$ cat src/rtl/autotype_pkg.sv
// Shared types and constants for the autotype sequencer: FSM state encoding,
// onboard key bit positions and the helper that builds the default key list.
package autotype_pkg;

  typedef enum logic [2:0] {
    IDLE,
    RST_PULSE,
    SETTLE,
    PRESS,
    RELEASE,
    DONE
  } state_t;

  localparam int KEY_ENTER = 0;
  localparam int KEY_B     = 1;
  localparam int KEY_C     = 2;

  // One-hot mask for a single onboard key in the default 4-bit key vector.
  function automatic logic [3:0] key_mask(input int bit_idx);
    logic [3:0] m;
    m = '0;
    m[bit_idx] = 1'b1;
    return m;
  endfunction

  // Packs six 4-bit entries so that e0 is replayed first (lowest bits).
  function automatic logic [23:0] build_seq6(input logic [3:0] e0, input logic [3:0] e1,
                                             input logic [3:0] e2, input logic [3:0] e3,
                                             input logic [3:0] e4, input logic [3:0] e5);
    return {e5, e4, e3, e2, e1, e0};
  endfunction

  // b, c, enter, enter, pause, enter
  localparam logic [23:0] DEFAULT_SEQ = build_seq6(key_mask(KEY_B), key_mask(KEY_C),
                                                   key_mask(KEY_ENTER), key_mask(KEY_ENTER),
                                                   4'h0, key_mask(KEY_ENTER));

  function automatic int max3(input int a, input int b, input int c);
    int m;
    m = a;
    if (b > m) m = b;
    if (c > m) m = c;
    return m;
  endfunction

endpackage

$ cat src/rtl/autotype_sequencer_if.sv
// Control/status bundle between a board top-level and the autotype sequencer.
// start and abort are single-cycle requests sampled on the rising clock edge;
// there is no back-pressure: start is taken only when the sequencer is not busy
// and is otherwise dropped, abort is honoured only while busy. All status
// outputs (sys_reset_n, keys, busy, done) are registered levels.
interface autotype_sequencer_if #(
  parameter int N_KEYS = 4
);
  logic              start;
  logic              abort;
  logic              sys_reset_n;
  logic [N_KEYS-1:0] keys;
  logic              busy;
  logic              done;

  modport master (
    output start, abort,
    input  sys_reset_n, keys, busy, done
  );

  modport slave (
    input  start, abort,
    output sys_reset_n, keys, busy, done
  );
endinterface

$ cat src/rtl/phase_timer.sv
// Down-counter used to time each sequencer phase. Load with N-1 on phase
// entry; expired is high while the count reads zero, and the counter holds
// at zero instead of wrapping.
module phase_timer #(
  parameter int W = 8
) (
  input  logic         clk,
  input  logic         load,
  input  logic [W-1:0] load_value,
  output logic [W-1:0] value,
  output logic         expired
);

  logic [W-1:0] cnt;

  // Load has priority; otherwise count down and park at zero.
  always_ff @(posedge clk) begin
    if (load) begin
      cnt <= load_value;
    end else if (cnt != '0) begin
      cnt <= cnt - 1'b1;
    end
  end

  assign value   = cnt;
  assign expired = (cnt == '0);

endmodule

$ cat src/rtl/autotype_sequencer.sv
// Pulses the computer core reset, then replays a list of synthetic key
// presses with programmable hold/gap timing. Used on boards without buttons.
module autotype_sequencer
  import autotype_pkg::*;
#(
  parameter int                        N_KEYS       = 4,
  parameter int                        SEQ_LEN      = 6,
  parameter logic [SEQ_LEN*N_KEYS-1:0] SEQ          = DEFAULT_SEQ,
  parameter int                        RESET_CYCLES = 8388608,
  parameter int                        HOLD_CYCLES  = 8388608,
  parameter int                        GAP_CYCLES   = 8388608,
  parameter bit                        AUTO_START   = 1'b1
) (
  input  logic                 clk,
  input  logic                 reset,
  autotype_sequencer_if.slave  bus,
  output state_t               dbg_state
);

  localparam int MAX_CYC = max3(RESET_CYCLES, HOLD_CYCLES, GAP_CYCLES);
  localparam int TW      = $clog2(MAX_CYC + 1);
  localparam int IW      = (SEQ_LEN > 1) ? $clog2(SEQ_LEN) : 1;

  localparam logic [TW-1:0] RST_LOAD  = TW'(RESET_CYCLES - 1);
  localparam logic [TW-1:0] HOLD_LOAD = TW'(HOLD_CYCLES - 1);
  localparam logic [TW-1:0] GAP_LOAD  = TW'(GAP_CYCLES - 1);
  // The cycle in which reset is released is not yet part of the pulse, so
  // the power-up path counts one extra cycle before the pulse ends.
  localparam logic [TW-1:0] PWRUP_LOAD = TW'(RESET_CYCLES);
  localparam logic [IW-1:0] LAST_IDX   = IW'(SEQ_LEN - 1);

  if (N_KEYS < 1 || SEQ_LEN < 1 || RESET_CYCLES < 1 || HOLD_CYCLES < 1 ||
      GAP_CYCLES < 1) begin : g_bad_param
    $error("autotype_sequencer: all size/timing parameters must be >= 1");
  end

  state_t            state, nstate;
  logic [IW-1:0]     idx, nidx;
  logic              tmr_load;
  logic [TW-1:0]     tmr_val;
  logic [TW-1:0]     tmr_value;
  logic              tmr_expired;
  logic [N_KEYS-1:0] next_entry;

  logic              sys_reset_n_q;
  logic [N_KEYS-1:0] keys_q;
  logic              busy_q;
  logic              done_q;

  phase_timer #(.W(TW)) u_timer (
    .clk        (clk),
    .load       (tmr_load),
    .load_value (tmr_val),
    .value      (tmr_value),
    .expired    (tmr_expired)
  );

  assign next_entry = SEQ[int'(nidx) * N_KEYS +: N_KEYS];

  // Next-state, entry index and phase-timer reload decisions.
  always_comb begin
    nstate   = state;
    nidx     = idx;
    tmr_load = 1'b0;
    tmr_val  = '0;
    if (reset) begin
      nstate   = AUTO_START ? RST_PULSE : IDLE;
      nidx     = '0;
      tmr_load = 1'b1;
      tmr_val  = PWRUP_LOAD;
    end else begin
      unique case (state)
        IDLE, DONE: begin
          if (bus.start) begin
            nstate   = RST_PULSE;
            nidx     = '0;
            tmr_load = 1'b1;
            tmr_val  = RST_LOAD;
          end
        end
        RST_PULSE: begin
          if (bus.abort) begin
            nstate = DONE;
          end else if (tmr_expired) begin
            nstate   = SETTLE;
            tmr_load = 1'b1;
            tmr_val  = GAP_LOAD;
          end
        end
        SETTLE: begin
          if (bus.abort) begin
            nstate = DONE;
          end else if (tmr_expired) begin
            nstate   = PRESS;
            nidx     = '0;
            tmr_load = 1'b1;
            tmr_val  = HOLD_LOAD;
          end
        end
        PRESS: begin
          if (bus.abort) begin
            nstate = DONE;
          end else if (tmr_expired) begin
            nstate   = RELEASE;
            tmr_load = 1'b1;
            tmr_val  = GAP_LOAD;
          end
        end
        RELEASE: begin
          if (bus.abort) begin
            nstate = DONE;
          end else if (tmr_expired) begin
            if (idx == LAST_IDX) begin
              nstate = DONE;
            end else begin
              nstate   = PRESS;
              nidx     = idx + 1'b1;
              tmr_load = 1'b1;
              tmr_val  = HOLD_LOAD;
            end
          end
        end
        default: begin
          nstate = IDLE;
        end
      endcase
    end
  end

  // State register with outputs registered from the state being entered.
  always_ff @(posedge clk) begin
    state <= nstate;
    idx   <= nidx;
    if (reset) begin
      sys_reset_n_q <= 1'b1;
      keys_q        <= '0;
      busy_q        <= 1'b0;
      done_q        <= 1'b0;
    end else begin
      sys_reset_n_q <= (nstate != RST_PULSE);
      keys_q        <= (nstate == PRESS) ? next_entry : '0;
      busy_q        <= (nstate == RST_PULSE) || (nstate == SETTLE) ||
                       (nstate == PRESS) || (nstate == RELEASE);
      done_q        <= (nstate == DONE);
    end
  end

  assign bus.sys_reset_n = sys_reset_n_q;
  assign bus.keys        = keys_q;
  assign bus.busy        = busy_q;
  assign bus.done        = done_q;
  assign dbg_state       = state;

endmodule
$ cat src/flat_wrapper.sv
// flat-port wrapper written by rule: the top's interface ports become plain ports
module autotype_sequencer_flat import autotype_pkg::*;
#(
  parameter int                        N_KEYS       = 4,
  parameter int                        SEQ_LEN      = 6,
  parameter logic [SEQ_LEN*N_KEYS-1:0] SEQ          = DEFAULT_SEQ,
  parameter int                        RESET_CYCLES = 8388608,
  parameter int                        HOLD_CYCLES  = 8388608,
  parameter int                        GAP_CYCLES   = 8388608,
  parameter bit                        AUTO_START   = 1'b1
)
  (clk, reset, dbg_state, bus_start, bus_abort, bus_sys_reset_n, bus_keys, bus_busy, bus_done);
  autotype_sequencer_if #(.N_KEYS(N_KEYS)) bus_i ();
  input  logic clk;
  input  logic reset;
  output state_t dbg_state;
  input wire logic [$bits(bus_i.start)-1:0] bus_start;
  input wire logic [$bits(bus_i.abort)-1:0] bus_abort;
  output wire logic [$bits(bus_i.sys_reset_n)-1:0] bus_sys_reset_n;
  output wire logic [$bits(bus_i.keys)-1:0] bus_keys;
  output wire logic [$bits(bus_i.busy)-1:0] bus_busy;
  output wire logic [$bits(bus_i.done)-1:0] bus_done;
  assign bus_i.start = bus_start;
  assign bus_i.abort = bus_abort;
  assign bus_sys_reset_n = bus_i.sys_reset_n;
  assign bus_keys = bus_i.keys;
  assign bus_busy = bus_i.busy;
  assign bus_done = bus_i.done;
  autotype_sequencer #(.N_KEYS(N_KEYS), .SEQ_LEN(SEQ_LEN), .SEQ(SEQ), .RESET_CYCLES(RESET_CYCLES), .HOLD_CYCLES(HOLD_CYCLES), .GAP_CYCLES(GAP_CYCLES), .AUTO_START(AUTO_START)) u_core (.clk(clk), .reset(reset), .bus(bus_i), .dbg_state(dbg_state));
endmodule
$ cat config.mk
export PLATFORM = ihp-sg13g2
export DESIGN_NAME = autotype_sequencer_flat
export DESIGN_NICKNAME = d
export VERILOG_FILES = /design/src/rtl/autotype_pkg.sv /design/src/rtl/autotype_sequencer_if.sv /design/src/rtl/phase_timer.sv /design/src/rtl/autotype_sequencer.sv /design/src/flat_wrapper.sv
export SDC_FILE = /design/constraint.sdc
export NUM_CORES = 1
export LEC_CHECK = 0
export ABC_AREA = 1
export BUFFER_PORTS_ARGS = -buffer_cell sg13g2_buf_4
export CAP_MARGIN = 20
export CORE_MARGIN = 30
export CORE_UTILIZATION = 60
export CTS_BUF_LIST = sg13g2_buf_8
export DETAILED_ROUTE_END_ITERATION = 8
export PLACE_DENSITY = 0.83
export SYNTH_ARGS = -nofsm -noshare
export SYNTH_HDL_FRONTEND = slang
export SYNTH_SLANG_ARGS = --single-unit
$ cat constraint.sdc
create_clock -name clk -period 3.5 [get_ports clk]
set_input_delay 0.525 -clock clk [delete_from_list [all_inputs] [get_ports clk]]
set_output_delay 0.525 -clock clk [all_outputs]
set_load 0.1 [all_outputs]
==> results of run 1 <==
-- per-stage QoR --
stage,hold WS (ps),cells
finish,308,302
global route,336,302
CTS,313,302
detailed placement,306,289
global placement,294,289
floorplan,277,278
-- placed cells by master (no fill, tap or decap), drive strengths merged --
master | synthesis | layout
dfrbpq | 36 | 36
nand2b | 2 | 2
buf | 6 | 26
a21oi | 19 | 19
and2 | 1 | 1
nor3 | 20 | 20
inv | 31 | 35
nand3 | 14 | 14
nand2 | 38 | 38
xnor2 | 2 | 2
xor2 | 2 | 2
a21o | 1 | 1
nor2 | 47 | 47
nor2b | 8 | 8
tielo | 1 | 1
o21ai | 7 | 7
nor4 | 1 | 1
tiehi | 1 | 36
a22oi | 2 | 2
nand4 | 4 | 4
-- flip-flops by register name, summed over array words and instances (netlist names) --
register and count:
u_core.bus.done 1, u_core.bus.sys_reset_n 1, u_core.dbg_state 3, u_core.bus.keys 3, u_core.bus.busy 1, u_core.idx 3
u_core.u_timer.value 24
-- critical path, stage by stage, from the launching register on --
cell and delay (ps):
dfrbpq_1 210, nor2_2 100, nand3_1 190, nor3_2 190, nand4_1 290, nor3_2 170
nand3_1 240, nand3_1 110, nand2_2 70, nand2_2 50, nand2_2 90, o21ai_1 310
buf_1 280, buf_1 220, a21oi_2 60
-- metal layers --
metal	share of wire	GRT usage
Metal2	0.54	0.101
Metal3	0.43	0.0616
Metal4	0.027	0
Metal5	0	0
-- logic make-up (layout without fill, tap and decap cells) --
| logic type | count (synthesis) | count (layout) | synth area share |
|---|---|---|---|
| DFF | 36 | 36 | 0.485 |
| AOI/OAI and AO/OA | 29 | 29 | 0.0907 |
| xor gates and xnor gates | 4 | 4 | 0.0160 |
| and+or+nand+nor | 135 | 135 | 0.317 |
| other | 2 | 37 | 0.00399 |
| buffers and inverters | 37 | 61 | 0.0882 |
-- area by class of cell --
cell class | instances | area, sq um
clock buffer | 9 | 212
tie | 37 | 269
fill | 278 | 1650
timing repair buffer | 17 | 210
inverter | 31 | 171
sequential | 36 | 1760
multi-input combinational | 168 | 1540
clock inverter | 4 | 21.8
-- final timing paths --
check	endpoint	slack, ps	cells past startpoint
setup / recovery	u_core.u_timer.value[0]$_DFFE_PP_	800	14
setup reg to reg	u_core.u_timer.value[0]$_DFFE_PP_	800	14
hold reg to reg	u_core.u_timer.value[9]$_DFFE_PP_	310	2
hold / removal	u_core.u_timer.value[9]$_DFFE_PP_	310	2
-- power by group --
part           switching (mW)  internal [mW]
combinational           0.162         0.0924
clock                   0.111          0.192
sequential             0.0326          0.658
total                   0.305          0.942
==> summary.md, run 1 <==
| Metric | Value |
|---|---|
| Root Driver | buf_8 |
| Post-Syn Instances | between 200 and 250 |
| Peak VDD IR | around 1.6 mV |
| Resized cells post-CTS | 0 |
| Top-count cell post-synth | dfrbpq_1 |
| RR Startpoint | u_core.u_timer.value[0]$_DFFE_PP_ |
| Metal4 wire length | between 100 and 150 um |
| Final Cycle Share | 0.772 |
| P&R area growth vs syn | 15.1% |
| FF+latch count, synth | 36 |
| Total CTS buffers | 9 |
| Synth top area cells | dfrbpq_1 (48%), nor2_1 (7.0%), nand2_1 (6.8%) |
| F_max | roughly 0.37 GHz |
| Num tapcells | 0 |
| Worst-path maximum fanout | 8 |
| Chip width | 138 um |
| Core ar. | ~6000 sq um |
| Fin. Hold Viols | 0 |
| Final Max Slew Viols | 0 |
| Status | completed |
| Initial antenna violation count | 0 |
| Final worst setup slack | 797 ps |
| Crit path kind | flop to flop |
| Pins over their fanout limit | 0 |
| Wirelength, routed | 5.27 mm |
| Clk sink count | 36 |
| Post-synth top cells | dfrbpq_1 (36), nor2_1 (35), nand2_1 (34), inv_1 (30), nor3_1 (18) |
| Leak pwr | approximately 130 nW |
| RSZ-0062 raised after global routing | false |
| Post-route cell area | between 4000 and 5000 sq um |
| Final Core Density | 0.717 |
| Clock insertion delay at the later pin of the skew report | 170 ps |
| First-pass GRT wire length | 8.56 mm |
| Ratio of cells with drive above 1 in the final layout | 0.169 |
| Setup bufs post-CTS | 0 |
| Number of diodes | 0 |
| Share of the synthesized area in the top cell type | 0.485 |
| CTS Buffer Depth | 2 |
| CTS tree | done |
| Startpoint type of the worst setup path | flop |
| Fin Setup TNS | 0 ps |
| Synth Warn # | 1 |
| PwrDens | between 200 and 300 nW/um^2 |
| GPL Wtd Cong | around 0.47 |
| Primary FF master, synth | dfrbpq_1 |
| DR vias | 1,581 |
| Detailed-route DRC error count | 0 |
| Post-synthesis average cell area | approximately 15 sq um |
| CP Capture Type | flop |
| Starting DRT DRC Count | 90 |
| Antenna viol nets, final | 0 |
| Max_slew headroom | 0.852 |
| GR Overflow Total | 0 |
| Wire length on Metal2 | ~2.8 mm |
| Largest net degree at the start of global routing | 9 |
| Clock Skew | about 3.3 ps |
| Max-Cap Viols | 0 |
| Die area | about 19,000 sq um |
| Row cnt | 20 |
| Critical path required time | 3550 ps |
| Vias in the first global route | approximately 1,600 |
| # port buffers | 12 |
| Layout Nets | approximately 300 |
| Number of I/O pins | 14 |
| Hold Startpoint | u_core.u_timer.value[9]$_DFFE_PP_ |
| DRT Pass-1 Iters | 4 |
| Clk pin slew, worst setup/hold paths | about 30 ps |
| Tightest Pin Transition | ~370 ps |
| Tot Pwr | roughly 1.2 mW |
| Final setup vio count | 0 |
| CP arrival | about 2800 ps |
| Routed WL per cell | about 17 um |
| CP startpoint | u_core.u_timer.value[0]$_DFFE_PP_ |
| HP Class | flop to flop |
| Starting density of the core | 0.623 |
| Metal3 routed wirelength | between 2 and 2.5 mm |
| Dpl hpwl | 4.21 mm |
| Synth unique cells | 28 |
| Cell taking the most area after synthesis | dfrbpq_1 |
| Final Critical Period | roughly 2700 ps |
| Via density | around 5.2 |
| Register area share after synthesis | 0.485 |
| Mapped Area | around 3600 sq um |
| Die Y-Extent | approximately 140 um |
| H-Tree Level Count | 3 |
| CTS Hold Bufs | 0 |
| Dpl cell area | 3950 sq um |
| Total Routing Usage GR | 0.0396 |
| Post-place setup slack | 822 ps |
Note: power is estimated with default switching activity, not from simulation.
==> run 2: changes to the inputs <==
- CORE_UTILIZATION: 60 -> 55
- PLACE_DENSITY: 0.83 -> 0.8
- clock period: 3.5 -> 2.43 ns (I/O delays scaled with it)
==> run 2 against run 1 <==
Effect of this change: count of clock-buffer cells in the layout unchanged; via count up 0.51%; sequential share of layout area down 0.47 points; utilization down 5.5 points; flip-flop and latch count unchanged; critical path type unchanged; clock power up 44%; first-iteration DRC count down 7.8%; critical endpoint is now u_core.u_timer.value[18]$_DFFE_PP_; largest power group unchanged; largest cell class unchanged; clock skew about the same.
==> summary.md, run 2 (synthesis results as in run 1) <==
| Metric | Value |
|---|---|
| Status | completed |
| Clk pin slew, worst setup/hold paths | about 30 ps |
| CTS tree | done |
| Routed WL per cell | ~17 um |
| First-pass GRT wire length | ~8.9 mm |
| Clock insertion delay at the later pin of the skew report | ~170 ps |
| Number of diodes | 0 |
| Via density | 5.16 |
| Post-route cell area | 4230 sq um |
| Final Critical Period | between 2000 and 2500 ps |
| Layout Nets | 310 |
| CP arrival | approximately 2300 ps |
| GR Overflow Total | 0 |
| Vias in the first global route | 1,632 |
| P&R area growth vs syn | 16.4% |
| # port buffers | 12 |
| Tightest Pin Transition | about 340 ps |
| HP Class | flop to flop |
| Dpl hpwl | around 4.1 mm |
| Total CTS buffers | 9 |
| Dpl cell area | between 3000 and 4000 sq um |
| Number of I/O pins | 14 |
| Root Driver | buf_8 |
| Final Max Slew Viols | 0 |
| RSZ-0062 raised after global routing | false |
| Starting density of the core | 0.569 |
| Starting DRT DRC Count | just over 80 |
| Ratio of cells with drive above 1 in the final layout | 0.172 |
| CTS Buffer Depth | 2 |
| Fin. Hold Viols | 0 |
| Final Cycle Share | 0.912 |
| H-Tree Level Count | 3 |
| DRT Pass-1 Iters | 4 |
| Largest net degree at the start of global routing | 9 |
| CP Capture Type | flop |
| Clock Skew | between 3 and 4 ps |
| PwrDens | about 420 nW/um^2 |
| Chip width | roughly 140 um |
| Initial antenna violation count | 0 |
| Final setup vio count | 0 |
| Critical path required time | 2480 ps |
| Crit path kind | flop to flop |
| Num tapcells | 0 |
| Antenna viol nets, final | 0 |
| Total Routing Usage GR | 0.0396 |
| F_max | about 0.45 GHz |
| GPL Wtd Cong | about 0.46 |
| Leak pwr | roughly 160 nW |
| Worst-path maximum fanout | 8 |
| Detailed-route DRC error count | 0 |
| Clk sink count | 36 |
| Wirelength, routed | 5.34 mm |
| Max_slew headroom | 0.864 |
| Pins over their fanout limit | 0 |
| Row cnt | 21 |
| Fin Setup TNS | 0 ps |
| Startpoint type of the worst setup path | flop |
| Die area | ~20,000 sq um |
| Core ar. | ~6400 sq um |
| Die Y-Extent | 141 um |
| Peak VDD IR | roughly 3.4 mV |
| Max-Cap Viols | 0 |
| Layout fillers | about 340 |
| Number of flip-flops in the largest register | 24 |
| Commonest cells after routing, fill and taps aside | dfrbpq_1 (36), tiehi (36), nor2_1 (35) |
| Resized cells post-CTS | 0 |
| DR vias | between 1,500 and 2,000 |
## run 2: layout make-up
cell class                 instances  area [sq um]  area share
inverter                          31           171      0.0403
clock inverter                     4          21.8     0.00514
sequential                        36          1760       0.416
tie                               37           269      0.0634
clock buffer                       9           212      0.0501
multi-input combinational        168          1540       0.364
timing repair buffer              23           258      0.0608
## run 2: timing repair
item	4_1_cts	5_1_grt
setup buffers	0	4
hold buffers	0	0
endpoints found under the setup margin	0	13
## run 2: per-layer routing
layer	GRT usage	wire length (um)	up-vias
Metal3	0.0651	2300	25
Metal4	0	121	0
Metal2	0.0968	2910	665
Metal5	0	0	-
Metal1	-	-	899
## run 2: worst max-delay path, stage by stage, from the launching register on
cell      delay (ps)
dfrbpq_1         200
nor2_2           100
nand3_1          120
nor3_2           160
nand4_1          170
nor3_2           150
nand3_1          170
buf_1            120
nand3_1           60
nand2_2           60
nand2_2           50
nand2_2          110
o21ai_1          320
buf_2            240
a21oi_1           60
## run 2: final timing paths
check	slack [ps]	end	cells past startpoint	start
max reg2reg	210	u_core.u_timer.value[18]$_DFFE_PP_	14	u_core.u_timer.value[0]$_DFFE_PP_
min	300	u_core.u_timer.value[0]$_DFFE_PP_	1	u_core.u_timer.value[0]$_DFFE_PP_
min reg2reg	300	u_core.u_timer.value[0]$_DFFE_PP_	1	u_core.u_timer.value[0]$_DFFE_PP_
max	210	u_core.u_timer.value[18]$_DFFE_PP_	14	u_core.u_timer.value[0]$_DFFE_PP_
## run 2: report_power, final
group / internal [mW] / switching [mW]
Combinational: 0.135 / 0.235
Sequential: 0.947 / 0.0447
Clock: 0.276 / 0.158
Total: 1.36 / 0.437
## run 2: per-stage QoR
step                      power (mW)  instances  setup WS [ps]  hold WS (ps)   util
after floorplan                 1.30        278            504           277      -
after global routing            1.88        308           11.0           337  0.662
final                           1.80        308            213           305  0.662
after CTS                       1.81        304            216           309  0.657
after detailed placement        1.37        291            236           300  0.620
after global placement          1.36        291            306           290  0.620
==> run 3: changes to the inputs <==
- ABC_AREA: 1 -> default
==> run 3 against run 2 <==
Effect of this change: register-to-register slack improved by 540 ps; utilization fell by 0.15 points; cell count fell by 12%; routed wire length rose by 5.0%; first-iteration DRC count rose by 17%; fmax rose by 32%; critical path depth fell by 7; count of clock-buffer cells in the layout did not move; cell area fell by 0.81%; hold slack improved by 33 ps; critical path type unchanged; largest cell class unchanged; highest routed layer unchanged.
==> summary.md, run 3 <==
| Metric | Value |
|---|---|
| Slowest stage delay, CP | 300 ps |
| Critical Path End | u_core.u_timer.value[11]$_DFFE_PP_ |
| Die Y-Extent | 140 um |
| Register area share after synthesis | 0.495 |
| FF-to-FF setup slack | 750 ps |
| Num tapcells | 0 |
| Number of flip-flops in the largest register | 24 |
| Clk pin slew, worst setup/hold paths | about 30 ps |
| Final Max Slew Viols | 0 |
| Primary FF master, synth | dfrbpq_1 |
| First-pass GRT wire length | 9.04 mm |
| DR vias | between 1,500 and 2,000 |
| HP Class | flop to flop |
| GPL Wtd Cong | 0.486 |
| Number of I/O pins | 14 |
| Clock power frac | 0.255 |
| Vias in the first global route | between 1,500 and 2,000 |
| Top-count cell post-synth | dfrbpq_1 |
| Max_slew headroom | 0.859 |
| Via density | ~5.9 |
| Synth top area cells | dfrbpq_1 (50%), o21ai_1 (7.4%), xnor2_1 (4.1%) |
| Layout fillers | around 320 |
| CTS tree | done |
| Chip width | approximately 140 um |
| Synth Warn # | 1 |
| CP Cell Sequence | nor4_2, nand4_1, nor2_1, a22oi_1, or3_1, buf_1, o21ai_1 |
| Synth unique cells | 29 |
| Pins over their fanout limit | 0 |
| Worst-path maximum fanout | 8 |
| Commonest cells after routing, fill and taps aside | dfrbpq_1 (36), tiehi (36), o21ai_1 (29) |
| Total Routing Usage GR | 0.0412 |
| Setup bufs post-CTS | 0 |
| Starting density of the core | 0.559 |
| Post-Syn Instances | ~210 |
| Dpl hpwl | 4.30 mm |
| Reg2Reg Depth | 7 |
| Final Core Density | 0.660 |
| Critical path required time | ~2500 ps |
| Core ar. | roughly 6400 sq um |
| Clock insertion delay at the later pin of the skew report | 170 ps |
| Row cnt | 21 |
| Die area | approximately 20,000 sq um |
| Metal4 wire length | about 160 um |
| Leak pwr | 159 nW |
| # port buffers | 12 |
| Initial antenna violation count | 0 |
| Final Cycle Share | 0.692 |
| RR Startpoint | u_core.u_timer.value[0]$_DFFE_PP_ |
| Fin. Hold Viols | 0 |
| Combinational power share | 0.162 |
| GR Overflow Total | 0 |
| F_max | a little under 0.6 GHz |
| Wire length on Metal2 | roughly 3.2 mm |
| H-Tree Level Count | 3 |
| CP arrival | between 1500 and 2000 ps |
| Post-place setup slack | approximately 750 ps |
| Metal3 routed wirelength | around 2.2 mm |
| Share of the synthesized area in the top cell type | 0.495 |
| RR Endpoint | u_core.u_timer.value[11]$_DFFE_PP_ |
| Status | completed |
| Antenna viol nets, final | 0 |
| Fin Setup TNS | 0 ps |
| Resized cells post-CTS | 0 |
| Root Driver | buf_8 |
| Tightest Pin Transition | 354 ps |
| Largest net degree at the start of global routing | 9 |
| PwrDens | roughly 400 nW/um^2 |
| Crit path kind | flop to flop |
| Routed WL per cell | 20.7 um |
| CTS Hold Bufs | 0 |
| Peak VDD IR | 3.89 mV |
| Clk sink count | 36 |
| FF+latch count, synth | 36 |
| Starting DRT DRC Count | between 90 and 100 |
| Sequential power share | 0.582 |
| Wirelength, routed | approximately 5.6 mm |
| Cell taking the most area after synthesis | dfrbpq_1 |
| Layout Nets | approximately 270 |
| Slowest CP cell | nor4_2 |
| Post-synthesis average cell area | approximately 17 sq um |
| Tot Pwr | 1.69 mW |
| Pint | 1.32 mW |
| Total CTS buffers | 9 |
| Final worst setup slack | 750 ps |
| Sw Share | 0.221 |
| RSZ-0062 raised after global routing | false |
| Ratio of cells with drive above 1 in the final layout | 0.0923 |
| Final Critical Period | roughly 1700 ps |
| P_sw | roughly 0.37 mW |
| Max-Cap Viols | 0 |
| Mapped Area | roughly 3600 sq um |
| Number of diodes | 0 |
| DRT Pass-1 Iters | 4 |
| Post-synth top cells | dfrbpq_1 (36), o21ai_1 (29), nor2_1 (14) |
| Startpoint type of the worst setup path | flop |
| CP startpoint | u_core.u_timer.value[0]$_DFFE_PP_ |
| P&R area growth vs syn | 18.0% |
| Detailed-route DRC error count | 0 |
| CP Capture Type | flop |
| Clock Skew | roughly 4.4 ps |
| Final setup vio count | 0 |
| CTS Buffer Depth | 2 |
[run 3: cell count changes after synthesis, sizes merged, moves of 10 or more]
cell   previous run  this run
nor2             47        14
nand2            38         8
o21ai             7        29
inv              31        10
a21oi            19         6
nand3            14         4
[run 3: through the flow]
| step | hold WS (ps) | cells | area [sq um] |
|---|---|---|---|
| final | 338 | 271 | 4200 |
| after global routing | 365 | 271 | 4200 |
| after CTS | 342 | 271 | 4200 |
| after detailed placement | 335 | 258 | 3970 |
| after global placement | 326 | 258 | 3970 |
| after floorplan | 309 | 247 | 3810 |
[run 3: how the worst min path moves through the flow]
| stage | end | start | slack, ps | cells past startpoint |
|---|---|---|---|---|
| 3_5_place_dp | u_core.u_timer.value[17]$_DFFE_PP_ | u_core.u_timer.value[17]$_DFFE_PP_ | 340 | 2 |
| 3_3_place_gp | u_core.u_timer.value[17]$_DFFE_PP_ | u_core.u_timer.value[17]$_DFFE_PP_ | 330 | 2 |
| 6_report | u_core.u_timer.value[17]$_DFFE_PP_ | u_core.u_timer.value[17]$_DFFE_PP_ | 340 | 2 |
| 5_1_grt | u_core.u_timer.value[17]$_DFFE_PP_ | u_core.u_timer.value[17]$_DFFE_PP_ | 370 | 2 |
| 4_1_cts | u_core.u_timer.value[17]$_DFFE_PP_ | u_core.u_timer.value[17]$_DFFE_PP_ | 340 | 2 |
| 2_1_floorplan | u_core.u_timer.value[17]$_DFFE_PP_ | u_core.u_timer.value[17]$_DFFE_PP_ | 310 | 2 |
[run 3: final cells by class]
| cell class | instances | area [sq um] | share of cell area |
|---|---|---|---|
| inverters | 10 | 54.4 | 0.0130 |
| clock inverters | 4 | 21.8 | 0.00518 |
| clock buffers | 9 | 212 | 0.0505 |
| repair buffers | 22 | 247 | 0.0587 |
| tie cells | 37 | 269 | 0.0639 |
| multi-input cells | 153 | 1630 | 0.389 |
| flip-flops and latches | 36 | 1760 | 0.420 |
[run 3: metal layers]
layer,up-vias,track usage,part of all wire
Metal2,719,0.109,0.57
Metal4,0,0,0.029
Metal1,865,-,-
Metal5,-,0,0
Metal3,28,0.0612,0.40
[run 3: critical path: cells and delay by family, from the launching register on]
family / cells / cell delay, ps
buf+inv: 1 / 170
simple gates: 4 / 980
flops: 1 / 210
compound gates: 2 / 190
[run 3: power by group through the flow]
stage          registers [mW]  logic [mW]  clock network [mW]
2_1_floorplan            1.00       0.199                   0
3_3_place_gp            0.988       0.265                   0
3_5_place_dp            0.991       0.270                   0
4_1_cts                 0.984       0.273               0.441
5_1_grt                 0.995       0.304               0.462
6_report                0.984       0.274               0.431
[run 3: cell families (layout without fill, tap and decap cells)]
family,after synthesis,after routing,synth area share
AOI/OAI and AO/OA,50,50,0.145
xor gates and xnor gates,17,17,0.0693
buffers and inverters,21,45,0.0418
DFF,36,36,0.495
other,2,37,0.00408
and+or+nand+nor,86,86,0.245
